**config.mk**
```make
export PLATFORM = asap7
export DESIGN_NAME = multicycle_control
export DESIGN_NICKNAME = d
export VERILOG_FILES = /design/src/rtl/ctrl_pkg.sv /design/src/rtl/ctrl_wait_timer.sv /design/src/rtl/multicycle_control.sv
export SDC_FILE = /design/constraint.sdc
export NUM_CORES = 1
export LEC_CHECK = 0
export BUFFER_PORTS_ARGS = -buffer_cell BUFx4_ASAP7_75t_R
export CAP_MARGIN = 5
export CELL_PAD_IN_SITES_DETAIL_PLACEMENT = 1
export CELL_PAD_IN_SITES_GLOBAL_PLACEMENT = 1
export CORE_ASPECT_RATIO = 1.2
export CORE_UTILIZATION = 26
export CORNER = TC
export CTS_CLUSTER_SIZE = 28
export DETAILED_ROUTE_END_ITERATION = 12
export GPL_ROUTABILITY_DRIVEN = 0
export PLACE_DENSITY = 0.88
export SYNTH_ARGS = -nofsm -noshare
export SYNTH_HDL_FRONTEND = slang
export SYNTH_SLANG_ARGS = --single-unit
```
**constraint.sdc**
```tcl
# times in ps, capacitances in fF
create_clock -name clk -period 600 [get_ports clk]
set_input_delay 60 -clock clk [delete_from_list [all_inputs] [get_ports clk]]
set_output_delay 60 -clock clk [all_outputs]
set_load 2 [all_outputs]
```
**src/rtl/ctrl_pkg.sv**
```systemverilog
// ctrl_pkg: shared definitions for the multicycle sequencing controller.
//   - RV64 major opcodes recognised by the controller
//   - FSM state enumeration
//   - ALUOp encodings driven to the ALU control decoder
//   - trap_cause codes reported alongside the trap pulse
//   - is_known_op(): true for the opcodes the datapath can execute
package ctrl_pkg;

    localparam logic [6:0] OP_LOAD   = 7'b0000011;
    localparam logic [6:0] OP_STORE  = 7'b0100011;
    localparam logic [6:0] OP_RTYPE  = 7'b0110011;
    localparam logic [6:0] OP_ITYPE  = 7'b0010011;
    localparam logic [6:0] OP_BRANCH = 7'b1100011;

    typedef enum logic [2:0] {
        ST_IDLE   = 3'd0,
        ST_FETCH  = 3'd1,
        ST_DECODE = 3'd2,
        ST_EXEC   = 3'd3,
        ST_MEM    = 3'd4,
        ST_WB     = 3'd5,
        ST_TRAP   = 3'd6
    } ctrl_state_e;

    localparam logic [1:0] ALUOP_ADD    = 2'b00;
    localparam logic [1:0] ALUOP_BRANCH = 2'b01;
    localparam logic [1:0] ALUOP_RTYPE  = 2'b10;
    localparam logic [1:0] ALUOP_ITYPE  = 2'b11;

    localparam logic [1:0] CAUSE_NONE    = 2'b00;
    localparam logic [1:0] CAUSE_ILLEGAL = 2'b01;
    localparam logic [1:0] CAUSE_TIMEOUT = 2'b10;

    function automatic logic is_known_op(input logic [6:0] op);
        logic known;
        case (op)
            OP_LOAD, OP_STORE, OP_RTYPE, OP_ITYPE, OP_BRANCH: known = 1'b1;
            default:                                          known = 1'b0;
        endcase
        return known;
    endfunction

endpackage

```
**src/rtl/ctrl_wait_timer.sv**
```systemverilog
// ctrl_wait_timer: counts memory wait cycles and flags a bus timeout.
// Parameters:
//   TIMEOUT  wait limit in cycles; 0 disables expiry entirely
// Ports:
//   clk      clock
//   rst      synchronous active-high reset
//   clr      restart the count (priority over en)
//   en       a request is outstanding and not ready this cycle
//   expired  count has reached TIMEOUT
module ctrl_wait_timer #(
    parameter int TIMEOUT = 15
) (
    input  logic clk,
    input  logic rst,
    input  logic clr,
    input  logic en,
    output logic expired
);

    // A zero limit would give a zero-width counter; keep at least one bit.
    localparam int            CW     = (TIMEOUT < 1) ? 1 : $clog2(TIMEOUT + 1);
    localparam logic [CW-1:0] LIMIT  = CW'(TIMEOUT);
    localparam logic [CW-1:0] ONE    = CW'(1);
    localparam bit            TMO_ON = (TIMEOUT != 0);

    logic [CW-1:0] cnt_r;

    assign expired = TMO_ON && (cnt_r == LIMIT);

    // Wait counter: clear on state entry, saturate at the limit.
    always_ff @(posedge clk) begin
        if (rst) begin
            cnt_r <= {CW{1'b0}};
        end else if (clr) begin
            cnt_r <= {CW{1'b0}};
        end else if (en && TMO_ON && !expired) begin
            cnt_r <= cnt_r + ONE;
        end else begin
            cnt_r <= cnt_r;
        end
    end

endmodule

```
**src/rtl/multicycle_control.sv**
```systemverilog
// multicycle_control: sequencing FSM for the multicycle RV64 datapath.
// Walks each instruction through FETCH/DECODE/EXEC/MEM/WB, issuing the
// datapath strobes per state, with a req/ready memory handshake, a bus
// timeout and a trap state for illegal opcodes.
// Parameters:
//   TIMEOUT   max memory wait cycles (0 disables the timeout)
//   CNT_W     width of the performance counters
// Ports:
//   clk, rst            clock, synchronous active-high reset
//   opcode              IR[6:0], stable from DECODE until the next FETCH
//   mem_ready           memory completes the current request this cycle
//   mem_req             memory request, held until mem_ready
//   PCWrite, IRWrite    update PC / latch IR
//   RegWrite, ALUSrc, MemRead, MemWrite, MemtoReg, Branch  datapath strobes
//   ALUOp               00 add, 01 branch compare, 10 R-type, 11 I-type
//   trap, trap_cause    one-cycle trap pulse and its cause (01 illegal, 10 timeout)
//   instret, cycles     performance counters
// Configuration macro:
//   CTRL_PERF_EN        when defined, instret/cycles count; otherwise tied to 0
module multicycle_control
    import ctrl_pkg::*;
#(
    parameter int TIMEOUT = 15,
    parameter int CNT_W   = 64
) (
    input  logic             clk,
    input  logic             rst,
    input  logic [6:0]       opcode,
    input  logic             mem_ready,
    output logic             mem_req,
    output logic             PCWrite,
    output logic             IRWrite,
    output logic             RegWrite,
    output logic             ALUSrc,
    output logic             MemRead,
    output logic             MemWrite,
    output logic             MemtoReg,
    output logic             Branch,
    output logic [1:0]       ALUOp,
    output logic             trap,
    output logic [1:0]       trap_cause,
    output logic [CNT_W-1:0] instret,
    output logic [CNT_W-1:0] cycles
);

    ctrl_state_e state_r;
    ctrl_state_e state_next_s;
    logic [1:0]  cause_r;
    logic [1:0]  cause_next_s;
    logic        retire_s;
    logic        timer_clr_s;
    logic        timer_en_s;
    logic        timer_expired_s;

    // Every state change restarts the wait count, so FETCH and MEM always
    // begin their dwell at zero; only a self-loop keeps counting.
    assign timer_clr_s = (state_next_s != state_r);
    assign timer_en_s  = mem_req && !mem_ready;

    ctrl_wait_timer #(
        .TIMEOUT (TIMEOUT)
    ) u_wait_timer (
        .clk     (clk),
        .rst     (rst),
        .clr     (timer_clr_s),
        .en      (timer_en_s),
        .expired (timer_expired_s)
    );

    // State and latched trap cause.
    always_ff @(posedge clk) begin
        if (rst) begin
            state_r <= ST_IDLE;
            cause_r <= CAUSE_NONE;
        end else begin
            state_r <= state_next_s;
            cause_r <= cause_next_s;
        end
    end

    // Next-state logic and per-state datapath strobes.
    always_comb begin
        state_next_s = state_r;
        cause_next_s = cause_r;
        retire_s     = 1'b0;
        mem_req      = 1'b0;
        PCWrite      = 1'b0;
        IRWrite      = 1'b0;
        RegWrite     = 1'b0;
        ALUSrc       = 1'b0;
        MemRead      = 1'b0;
        MemWrite     = 1'b0;
        MemtoReg     = 1'b0;
        Branch       = 1'b0;
        ALUOp        = ALUOP_ADD;
        trap         = 1'b0;
        trap_cause   = CAUSE_NONE;

        case (state_r)
            ST_IDLE: begin
                state_next_s = ST_FETCH;
            end

            ST_FETCH: begin
                mem_req = 1'b1;
                MemRead = 1'b1;
                // A completing access wins over a simultaneous expiry.
                if (mem_ready) begin
                    IRWrite      = 1'b1;
                    PCWrite      = 1'b1;
                    state_next_s = ST_DECODE;
                end else if (timer_expired_s) begin
                    state_next_s = ST_TRAP;
                    cause_next_s = CAUSE_TIMEOUT;
                end else begin
                    state_next_s = ST_FETCH;
                end
            end

            ST_DECODE: begin
                if (is_known_op(opcode)) begin
                    state_next_s = ST_EXEC;
                end else begin
                    state_next_s = ST_TRAP;
                    cause_next_s = CAUSE_ILLEGAL;
                end
            end

            ST_EXEC: begin
                case (opcode)
                    OP_LOAD, OP_STORE: begin
                        ALUOp        = ALUOP_ADD;
                        ALUSrc       = 1'b1;
                        state_next_s = ST_MEM;
                    end
                    OP_RTYPE: begin
                        ALUOp        = ALUOP_RTYPE;
                        state_next_s = ST_WB;
                    end
                    OP_ITYPE: begin
                        ALUOp        = ALUOP_ITYPE;
                        ALUSrc       = 1'b1;
                        state_next_s = ST_WB;
                    end
                    OP_BRANCH: begin
                        // PC update is gated by the ALU zero flag outside.
                        ALUOp        = ALUOP_BRANCH;
                        Branch       = 1'b1;
                        retire_s     = 1'b1;
                        state_next_s = ST_FETCH;
                    end
                    default: begin
                        // Opcode changed after DECODE; treat as illegal.
                        state_next_s = ST_TRAP;
                        cause_next_s = CAUSE_ILLEGAL;
                    end
                endcase
            end

            ST_MEM: begin
                mem_req  = 1'b1;
                MemRead  = (opcode == OP_LOAD);
                MemWrite = (opcode != OP_LOAD);
                if (mem_ready) begin
                    if (opcode == OP_LOAD) begin
                        state_next_s = ST_WB;
                    end else begin
                        retire_s     = 1'b1;
                        state_next_s = ST_FETCH;
                    end
                end else if (timer_expired_s) begin
                    state_next_s = ST_TRAP;
                    cause_next_s = CAUSE_TIMEOUT;
                end else begin
                    state_next_s = ST_MEM;
                end
            end

            ST_WB: begin
                RegWrite     = 1'b1;
                MemtoReg     = (opcode == OP_LOAD);
                retire_s     = 1'b1;
                state_next_s = ST_FETCH;
            end

            ST_TRAP: begin
                // Datapath steers PC to the trap vector while trap is high.
                trap         = 1'b1;
                trap_cause   = cause_r;
                PCWrite      = 1'b1;
                cause_next_s = CAUSE_NONE;
                state_next_s = ST_FETCH;
            end

            default: begin
                state_next_s = ST_IDLE;
                cause_next_s = CAUSE_NONE;
            end
        endcase
    end

`ifdef CTRL_PERF_EN
    localparam logic [CNT_W-1:0] CNT_ONE = CNT_W'(1);

    logic [CNT_W-1:0] instret_r;
    logic [CNT_W-1:0] cycles_r;

    // Free-running cycle count and retired-instruction count, both wrapping.
    always_ff @(posedge clk) begin
        if (rst) begin
            cycles_r  <= {CNT_W{1'b0}};
            instret_r <= {CNT_W{1'b0}};
        end else begin
            cycles_r <= cycles_r + CNT_ONE;
            if (retire_s) begin
                instret_r <= instret_r + CNT_ONE;
            end else begin
                instret_r <= instret_r;
            end
        end
    end

    assign instret = instret_r;
    assign cycles  = cycles_r;
`else
    logic perf_unused_s;

    assign perf_unused_s = retire_s;
    assign instret       = {CNT_W{1'b0}};
    assign cycles        = {CNT_W{1'b0}};
`endif

endmodule

```
# Word-level counts from Yosys, hierarchy flattened
# Cells that the tools add are included.
[word_totals]
regBits = 9
latchBits = 0
mem_count = 0
input_bits = 10
ramBits = 0
romBits = 0
[classes]
bitwise_logic = 1
n_div = 0
n_mul = 0
order_cmp = 0
mux = 31
add_sub_neg = 1
n_shift = 0
n_eq_ne = 18
n_reduce_logical = 14
[ops]
columns = ["cell", "count"]
rows = [
  ["$mux 3", 5],
  ["$pmux 3 s5", 1],
  ["$eq 7x6->1 const B", 2],
  ["$mux 2", 7],
  ["$mux 1", 13],
  ["$reduce_or 2->1", 5],
  ["$eq 3x3->1 const B", 3],
  ["$pmux 3 s3", 1],
  ["$pmux 2 s4", 1],
  ["$eq 7x2->1 const B", 1],
  ["$eq 7x5->1 const B", 1],
  ["$eq 7x7->1 const B", 1],
  ["$ne 7x2->1 const B", 1],
  ["$eq 3x2->1 const B", 2],
  ["$ne 2x2->1 const B", 3],
  ["$pmux 2 s3", 1],
  ["$reduce_or 3->1", 2],
  ["$reduce_and 5->1", 1],
  ["$reduce_or 5->1", 1],
  ["$add 4x1->4 const B", 1],
  ["$eq 4x4->1 const B", 1],
  ["$pmux 1 s2", 2],
  ["$eq 3x1->1 const B", 1],
  ["$logic_not 3->1", 1],
  ["other kinds (5)", 7],
]

# Logic depth before layout (Yosys ltp)
# Gate-level depths: netlist of the first run.
[logic_depth]
ltp_word = 8
depth_mapped = 6
mapped_depth_nobuf = 5

# Modules after synthesis
# Synthesis of the first run repeated with hierarchy kept, for this count alone.
[unflattened]
hier_cells = 243
area_unflattened_um2 = 22.074
[modules_own_cells]
columns = ["module", "cells_each", "seq_area_each_um2", "area_per_inst_um2", "instances"]
rows = [
  ["multicycle_control", 222, 1.458, 19.231, 1],
  ["ctrl_wait_timer", 21, 1.166, 2.843, 1],
]

# Least setup slack after synthesis of the first run
# OpenSTA, ideal clock, no wires.
[synth_path]
path_kind = "input-to-output"
start = "input opcode[1]"
end = "output ALUOp[0]"
arrival_time_ps = 205.5
path_buffers = 0
path_slack_ps = 334.5
path_stages = 5
cell_sequence = "INVx1 -> OR4x1 -> OR4x1 -> OR2x2 -> OAI21x1"
[synth_via]
elab_chain_len = 3
[synth_lines]
columns = ["element", "line", "rtl"]
rows = [
  ["from (decl)", "multicycle_control.sv:28", "input logic [6:0] opcode,"],
  ["$eq 7x7->1, or another cell as far along", "multicycle_control.sv:130", "case (opcode)"],
  ["$pmux 2 s3 (*)", "multicycle_control.sv:130", ""],
  ["$mux 2 (*)", "multicycle_control.sv:99", "case (state_r)"],
  ["to (decl)", "multicycle_control.sv:39", "output logic [1:0] ALUOp,"],
]
# Mark *: on every way between the ends. The rest lies on a longest branch, timed or not.

# Worst setup path in the final report of the first run
[layout_path]
start = "register state_r[1]"
end = "output ALUOp[0]"
[layout_via]
elab_chain_len = 2
[layout_lines]
columns = ["element", "line", "rtl"]
rows = [
  ["from (decl)", "multicycle_control.sv:46", "ctrl_state_e state_r;"],
  ["from (signal assigned)", "multicycle_control.sv:76", "state_r <= state_next_s;"],
  ["$eq 3x2->1", "multicycle_control.sv:99", ""],
  ["$mux 2", "multicycle_control.sv:99", ""],
]
# No other way between the ends.

==> results.yml, run 1 <==
sta:
  final.setup.tns_ps: 0
  clock_skew_ps: 1.89
  hold-worst-slack_ps: 36.5
  min_period_ps: 343
  maxSlewViolCount: 0
  rsz0062_at_grt: "no"
  finalCritPeriodShare: 0.571
  setup_viol: 0
  max_freq_ghz: 2.92
  final_hold_viol_count: 0
  relSlewSlack: 0.711
  fin_ws_ps: 257
  tightest_slew_ps: 92.6
synth:
  synth_area_leader_cell: "BUFx2"
  yosysSeqAreaShare: 0.137
  async_reset_ff_frac: 0
  synth-seq-cells: 9
  yosys.area.top_type_share: 0.497
  synth_area_leaders: "BUFx2 (50%), DFFHQNx1 (14%), AND3x1 (4.6%)"
  synthDistinctLibCells: 28
  ys_top_cells_by_count: "BUFx2 (131), INVx1 (14), AND3x1 (10)"
  postSynthCellCount: 217
  synthFlopType: "DFFHQNx1"
  syn_area_sq_um: 19.2
  yosysMostFrequentCell: "BUFx2"
  syn_area_per_cell_sq_um: 0.0885
  yosysWarningCount: 1
route:
  drtAntennaViolNets: 0
  avgViaCountPerCell: 4.18
  drtIter0Drc: 16
  routed_wirelength_microns: 418
  vias: 1288
  post-route-drc-count: 0
  wl_per_cell_microns: 1.36
  first_pass_iters: 2
worst_setup_path:
  cp_max_fo: 10
  worst_ep_required_time_ps: 540
  cp-end-kind: "primary output"
  path_class: "flop to primary output"
  start_kind: "flop"
  arrival_ps: 283
min_path:
  hold_class: "primary input to flop"
run_status:
  outcome: "finished, final reports clean"
final_layout:
  drive_gt1_frac: 0.188
  antenna_cells: 0
  area_delta_synth_final_pct: 3.26
  nFillCells: 500
  nets: 251
  stdcell_area_sq_um: 19.8
power:
  power_density_nw_per_um2: 3290
  pwr-share-seq: 0.339
  switchingPower_uw: 28.4
  p_clk_frac: 0.199
  comb_power_share: 0.461
  switching_share: 0.435
  p_leak_nw: 12.7
  ir_worst_vdd_uv: 582
  p_int_uw: 36.9
  power.total_uw: 65.3
floorplanning:
  core_sq_um: 71.4
  die_area_sq_um: 112
  io_pins: 152
  fp.dieH_microns: 11.4
  initial_utilization: 0.269
  fp.dieW_microns: 9.85
  num_rows: 34
placed_design:
  port_buffers: 23
  place_ws_ps: 284
  place_area_sq_um: 19.5
  dp_hpwl_microns: 391
clock_network:
  cts-resized-gates: 0
  cts_root_buf: "BUFx2"
  post-cts-setup-buffer-count: 0
  cts.sinks: 9
  clk_latency_ps: 39
  h-tree-depth: 1
  cts_tree: "done"
  clockBufferDepth: 2
  cts_buffers: 3
  clkTransAtPathRegs_ps: 18
  hold_buffers: 0
global_routing:
  m3_usage: 0.0701
  grt_pass1_vias: 1368
  overflow: 0
  grt_max_degree: 12
  grt_pass1_wl_microns: 629
  grt_use_m4: 0.0469
  grt_usage: 0.0430
  use_m2: 0.0775
  grt_busiest_layer: "M2"
run:
  max-cap-violations: 0
[placed cells by master (no fill, tap or decap)]
cell,n
AND2x2,5
AND3x1,10
AND3x2,1
AND4x1,1
AO21x1,4
AO221x1,2
AO22x1,1
AO32x1,1
AOI21x1,5
BUFx2,4
BUFx4,23
DFFHQNx1,9
INVx1,14
INVx2,2
MAJx2,1
NAND2x1,5
NAND3x1,1
NOR2x1,2
NOR3x1,1
OA211x2,1
OA21x2,3
OAI21x1,2
OR2x2,1
OR3x1,5
OR4x1,3
OR4x2,1
OR5x1,1
TIELOx1,128
XOR2x2,3
[cells by family after synthesis]
kind of cell | after synthesis | synth area share
adders and majority gates | 1 | 0.00683
DFF | 9 | 0.137
AOI/OAI and AO/OA | 19 | 0.111
other | 1 | 0.00228
and+or+nand+nor | 37 | 0.183
xor gates and xnor gates | 3 | 0.0251
buffers and inverters | 147 | 0.535
[power by group through the flow]
stage | logic, mW | registers, mW | clock network [mW]
floorplan | 0.0389 | 0.0213 | 0
global placement | 0.0292 | 0.0228 | 0
detailed placement | 0.0294 | 0.0229 | 0
CTS | 0.0294 | 0.0222 | 0.0130
global route | 0.0321 | 0.0223 | 0.0137
finish | 0.0301 | 0.0222 | 0.0130
[final timing paths]
check	start	to	slack [ps]	depth (start not counted)
max	state_r[1]	ALUOp[0]	257	6
min	rst	state_r[0]	37	2
max reg2reg	state_r[0]	cause_r[1]	342	5
min reg2reg	u_wait_timer.cnt_r[2]	u_wait_timer.cnt_r[2]	67	2
[layer usage]
layer	share of wire	routed length, microns
M2	0.33	136
M3	0.38	158
M4	0.20	83
M5	0.093	39
M6	0	0
M7	0	0
[per-stage QoR]
step                utilization  instances
floorplan                     -        344
global placement          0.274        304
detailed placement        0.274        304
finish                    0.278        308
CTS                       0.278        308
global route              0.278        308
[worst max-delay path, cell delays in order (launching register included)]
cell and delay (ps):
DFFHQNx1 71, INVx2 35, NAND2x1 22, OR4x1 48, OR2x2 29, OAI21x1 12
BUFx4 26
[state kept, by name, indices dropped and copies added (netlist names)]
register / cells
u_wait_timer.cnt_r: 4
cause_r: 2
state_r: 3
[layout make-up]
cell class | count | area [sq um] | share of cell area
Clock buffer | 4 | 0.292 | 0.0147
Inverter | 16 | 0.729 | 0.0368
Multi-Input combinational cell | 60 | 6.25 | 0.315
Sequential cell | 9 | 2.62 | 0.132
Tap cell | 68 | 1.98 | 0.100
Tie cell | 128 | 5.60 | 0.282
Timing Repair Buffer | 23 | 2.35 | 0.118
Note: power is estimated with default switching activity, not from simulation.
==> inputs of run 2 (changes only) <==
--- a/config.mk
+++ b/config.mk
@@ -10,12 +10,12 @@
 export CELL_PAD_IN_SITES_DETAIL_PLACEMENT = 1
 export CELL_PAD_IN_SITES_GLOBAL_PLACEMENT = 1
 export CORE_ASPECT_RATIO = 1.2
-export CORE_UTILIZATION = 26
+export CORE_UTILIZATION = 22
 export CORNER = TC
 export CTS_CLUSTER_SIZE = 28
 export DETAILED_ROUTE_END_ITERATION = 12
 export GPL_ROUTABILITY_DRIVEN = 0
-export PLACE_DENSITY = 0.88
+export PLACE_DENSITY = 0.8
 export SYNTH_ARGS = -nofsm -noshare
 export SYNTH_HDL_FRONTEND = slang
 export SYNTH_SLANG_ARGS = --single-unit
==> constraint.sdc (replaced) <==
# times in ps, capacitances in fF
create_clock -name clk -period 311 [get_ports clk]
set_input_delay 31.1 -clock clk [delete_from_list [all_inputs] [get_ports clk]]
set_output_delay 31.1 -clock clk [all_outputs]
set_load 2 [all_outputs]
==> run 2 against run 1 <==
  * Sequential cell count unchanged
  * Sequential power increased by 84%
  * Critical path depth decreased by 1
  * First-iteration DRC count increased by 44%
  * Critical endpoint unchanged
  * Largest cell class unchanged
  * Final cell count increased by 2.6%
  * Worst setup slack got worse by 250 ps
  * Routed wire length increased by 4.8%
  * Critical path type unchanged
  * Count of clock-buffer cells in the layout unchanged
==> results.yml, run 2 (synthesis results as in run 1) <==
worst_setup_path:
  cp_num_cells: 5
  cp-end-kind: "primary output"
  cpPeakStageDelay_ps: 84
  critPathTopFamily: "simple AND/OR/NAND/NOR gates"
  cp_num_buf_inv: 1
  worstPathCellList: "NAND2x1, OR4x1, OR2x2, OAI21x1, BUFx4"
  rr_worst_depth: 5
  path_class: "flop to primary output"
  worstReg2RegStart: "state_r[2]"
  worst_ep_required_time_ps: 280
  reg2reg_to: "state_r[0]"
  arrival_ps: 268
  slowest_stage: "DFFHQNx1"
  start_kind: "flop"
  reg2reg_setup_slack_ps: 82
  cp-startpoint: "state_r[2]"
  endpoint: "ALUOp[0]"
  cp_max_fo: 8
floorplanning:
  die_area_sq_um: 129
  fp.dieH_microns: 12.2
  num_rows: 37
  initial_utilization: 0.227
  core_sq_um: 84.7
  fp.dieW_microns: 10.5
  io_pins: 152
route:
  routed_wirelength_microns: 438
  wl_per_cell_microns: 1.39
  first_pass_iters: 3
  post-route-drc-count: 0
  drtAntennaViolNets: 0
  vias: 1286
  drtIter0Drc: 23
  avgViaCountPerCell: 4.07
sta:
  final_hold_viol_count: 0
  rsz0062_at_grt: "no"
  finalCritPeriodShare: 0.963
  relSlewSlack: 0.754
  final.setup.tns_ps: 0
  min_period_ps: 299
  max_freq_ghz: 3.34
  clock_skew_ps: 2.52
  tightest_slew_ps: 78.7
  maxSlewViolCount: 0
  setup_viol: 0
clock_network:
  cts_tree: "done"
  clockBufferDepth: 2
  post-cts-setup-buffer-count: 0
  cts_buffers: 3
  clk_latency_ps: 39
  h-tree-depth: 1
  hold_buffers: 0
  cts-resized-gates: 0
  clkTransAtPathRegs_ps: 18
  cts.sinks: 9
  cts_root_buf: "BUFx2"
final_layout:
  largestRegisters: "u_wait_timer.cnt_r x4, state_r x3, cause_r x2"
  nets: 253
  largest_reg_flops: 4
  multiInputGateArea_sq_um: 6.25
  final_common_cell: "TIELOx1"
  layout_common_cells: "TIELOx1 (128), BUFx4 (23), INVx1 (14), AND3x1 (10), DFFHQNx1 (9)"
  area_delta_synth_final_pct: 5.09
  antenna_cells: 0
  nFillCells: 552
  drive_gt1_frac: 0.194
  final-seq-area_sq_um: 2.62
  largest-register: "u_wait_timer.cnt_r"
power:
  p_int_uw: 72.3
  p_clk_frac: 0.199
  ir_worst_vdd_uv: 891
  pwr-share-seq: 0.320
  switching_share: 0.435
  p_leak_nw: 13.0
  power.total_uw: 128
  switchingPower_uw: 55.8
  comb_power_share: 0.481
  power_density_nw_per_um2: 6350
run:
  max-cap-violations: 0
placed_design:
  port_buffers: 23
  dp_hpwl_microns: 400
global_routing:
  grt_max_degree: 11
  overflow: 0
  grt_usage: 0.0370
  grt_pass1_vias: 1361
  grt_pass1_wl_microns: 616
min_path:
  hold_class: "primary input to flop"
run_status:
  outcome: "finished, final reports clean"
## run 2: changes by cell type in the layout (fill, tap and decap cells not counted), sizes merged
cell / change
BUF: +2
## run 2: power by group through the flow
| stage | sequential, mW | clock [mW] | combinational, mW |
|---|---|---|---|
| CTS | 0.0409 | 0.0258 | 0.0603 |
| floorplan | 0.0412 | 0 | 0.0751 |
| global route | 0.0410 | 0.0274 | 0.0653 |
| global placement | 0.0421 | 0 | 0.0597 |
| finish | 0.0409 | 0.0255 | 0.0616 |
| detailed placement | 0.0422 | 0 | 0.0603 |
## run 2: layout make-up
cell class / count / area share
Multi-Input combinational cell: 60 / 0.310
Tie cell: 128 / 0.277
Sequential cell: 9 / 0.130
Timing Repair Buffer: 25 / 0.125
Tap cell: 74 / 0.107
Inverter: 16 / 0.0361
Clock buffer: 4 / 0.0145
## run 2: worst min path at each step
stage	slack (ps)	cells past startpoint	start	end
finish	8	2	rst	cause_r[0]
global route	6	2	rst	state_r[0]
CTS	6	2	rst	state_r[0]
detailed placement	52	2	rst	state_r[0]
global placement	52	2	rst	state_r[0]
floorplan	26	1	rst	cause_r[0]
## run 2: routing by layer
layer	wire (microns)	global-route usage	part of all wire
M5	50	0.0263	0.11
M4	99	0.0416	0.23
M6	0	0	0
M3	156	0.0572	0.36
M2	131	0.0628	0.30
M7	0	0	0
## run 2: metrics by stage
step	instances	worst slack, ps	area [sq um]	util	hold WS, ps
global placement	312	54.8	19.9	0.235	51.6
global route	316	1.99	20.2	0.238	6.28
floorplan	344	78.3	24.8	-	25.8
finish	316	11.5	20.2	0.238	7.83
detailed placement	312	51.9	19.9	0.235	51.9
CTS	316	9.85	20.2	0.238	6.33
==> inputs of run 3 (changes only) <==
--- a/config.mk
+++ b/config.mk
@@ -10,12 +10,13 @@
 export CELL_PAD_IN_SITES_DETAIL_PLACEMENT = 1
 export CELL_PAD_IN_SITES_GLOBAL_PLACEMENT = 1
 export CORE_ASPECT_RATIO = 1.2
-export CORE_UTILIZATION = 22
+export CORE_UTILIZATION = 24
 export CORNER = TC
 export CTS_CLUSTER_SIZE = 28
 export DETAILED_ROUTE_END_ITERATION = 12
 export GPL_ROUTABILITY_DRIVEN = 0
-export PLACE_DENSITY = 0.8
+export GPL_TIMING_DRIVEN = 0
+export PLACE_DENSITY = 0.83
 export SYNTH_ARGS = -nofsm -noshare
 export SYNTH_HDL_FRONTEND = slang
 export SYNTH_SLANG_ARGS = --single-unit
==> constraint.sdc (replaced) <==
# times in ps, capacitances in fF
create_clock -name clk -period 310 [get_ports clk]
set_input_delay 31 -clock clk [delete_from_list [all_inputs] [get_ports clk]]
set_output_delay 31 -clock clk [all_outputs]
set_load 2 [all_outputs]
==> run 3 against run 2 <==
  * Final cell count is 40% higher
  * Combinational power is 48% higher
  * Critical path depth is 1 higher
  * Sequential share of layout area is 4.2 points lower
  * Critical path type unchanged
  * Register-to-register slack better by 5 ps
  * Design area is 47% higher
  * Via count is 38% higher
  * Sequential power is 3% lower
  * Routed wire length is 17% higher
  * Die area is 6.9% lower
  * Clock power is 44% higher
  * Non-clock buffer count is 130 higher
==> results.yml, run 3 (synthesis results as in run 1) <==
run_status:
  outcome: "finished, final reports clean"
sta:
  max_freq_ghz: 3.41
  maxSlewViolCount: 0
  setup_viol: 0
  clock_skew_ps: 2.71
  min_period_ps: 293
  final_hold_viol_count: 0
  final.setup.tns_ps: 0
  relSlewSlack: 0.847
  rsz0062_at_grt: "no"
  finalCritPeriodShare: 0.945
  tightest_slew_ps: 49.0
  hold-worst-slack_ps: 6.49
power:
  power.total_uw: 168
  power_density_nw_per_um2: 5650
  switching_share: 0.376
  comb_power_share: 0.544
  p_int_uw: 105
  switchingPower_uw: 63.0
  p_clk_frac: 0.218
  p_leak_nw: 30.6
  pwr-share-seq: 0.238
  ir_worst_vdd_uv: 1130
route:
  drtIter0Drc: 15
  post-route-drc-count: 0
  routed_wirelength_microns: 511
  wl_per_cell_microns: 1.16
  avgViaCountPerCell: 4.01
  vias: 1774
  drtAntennaViolNets: 0
  first_pass_iters: 4
clock_network:
  clockBufferDepth: 2
  clkTransAtPathRegs_ps: 20
  clk_latency_ps: 40
  cts_tree: "done"
  cts_root_buf: "BUFx2"
  cts_buffers: 3
  h-tree-depth: 1
  cts.sinks: 9
min_path:
  hp-start: "rst"
  hold_class: "primary input to flop"
  min_to: "cause_r[0]"
  holdPathStages: 2
placed_design:
  port_buffers: 23
  placedCellCount: 437
  dp_hpwl_microns: 482
global_routing:
  grt_usage: 0.0501
  overflow: 0
  grt_pass1_wl_microns: 780
  grt_max_degree: 11
  grt_pass1_vias: 1836
worst_setup_path:
  cp-end-kind: "primary output"
  path_class: "flop to primary output"
  worstReg2RegStart: "state_r[1]"
  slowest_stage: "DFFHQNx1"
  worstPathCellList: "INVx3, NAND2x1, OR4x1, OR2x2, OAI21x1, BUFx4"
  cp_max_fo: 10
  rr_worst_depth: 5
  worst_ep_required_time_ps: 279
  arrival_ps: 262
  cpPeakStageDelay_ps: 62
  start_kind: "flop"
  reg2reg_setup_slack_ps: 86
  reg2reg_to: "cause_r[1]"
final_layout:
  nets: 383
  multiInputGateArea_sq_um: 6.25
  drive_gt1_frac: 0.476
  final_common_cell: "BUFx2"
  final-seq-area_sq_um: 2.62
  final_cells: 442
  nFillCells: 652
  area_delta_synth_final_pct: 54.5
  largest_reg_flops: 4
  layout_common_cells: "BUFx2 (134), TIELOx1 (128), BUFx4 (23), INVx1 (14), AND3x1 (10)"
  antenna_cells: 0
  largestRegisters: "u_wait_timer.cnt_r x4, state_r x3, cause_r x2"
  largest-register: "u_wait_timer.cnt_r"
floorplanning:
  initial_utilization: 0.251
  fp.dieW_microns: 10.2
  fp.dieH_microns: 11.8
  core_sq_um: 76.5
  die_area_sq_um: 120
  num_rows: 35
  io_pins: 152
run:
  max-cap-violations: 0
## run 3: worst max path at each step
stage	end	slack (ps)	from
3_5_place_dp	ALUOp[0]	43	state_r[1]
3_3_place_gp	ALUOp[0]	47	state_r[1]
6_report	ALUOp[0]	17	state_r[1]
5_1_grt	ALUOp[0]	7	state_r[2]
2_1_floorplan	ALUOp[0]	77	state_r[1]
4_1_cts	ALUOp[0]	16	state_r[2]
## run 3: timing repair
action	4_1_cts	5_1_grt
hold buffers	0	0
setup buffers	1	0
setup endpoints to repair	1	0
gates resized for setup	1	0
## run 3: stage by stage
stage          cell area (sq um)  utilization  worst slack [ps]
2_1_floorplan               24.8            -              77.4
3_3_place_gp                29.1        0.381              46.9
3_5_place_dp                29.1        0.381              43.2
4_1_cts                     29.7        0.388              16.4
5_1_grt                     29.7        0.388              6.70
6_report                    29.7        0.388              17.1
## run 3: cell type report
class                      count  area share
multi-input combinational     60       0.211
sequential                     9      0.0885
timing repair buffer          24      0.0821
tap                           70      0.0688
clock buffer                   4      0.0143
buffer                       131       0.322
tie                          128       0.189
inverter                      16      0.0251
## run 3: layer usage
metal  GRT usage  vias to the layer above  routed length (microns)
M1             -                      743                        -
M2        0.0797                      778                      143
M3        0.0912                      183                      203
M4        0.0551                       70                      115
M5        0.0240                        0                       47
M6             0                        0                        0
M7             0                        -                        0
## run 3: critical path: cells and delay by family, from the launching register on
family,cells,cell delay [ps]
simple gates,3,94
buf+inv,2,51
flops,1,62
compound gates,1,12
## run 3: power by group through the flow
stage | Sequential [mW] | Combinational [mW] | Clock [mW]
2_1_floorplan | 0.0413 | 0.0753 | 0
3_3_place_gp | 0.0414 | 0.0870 | 0
3_5_place_dp | 0.0415 | 0.0874 | 0
4_1_cts | 0.0399 | 0.0886 | 0.0367
5_1_grt | 0.0400 | 0.0964 | 0.0377
6_report | 0.0398 | 0.0912 | 0.0366
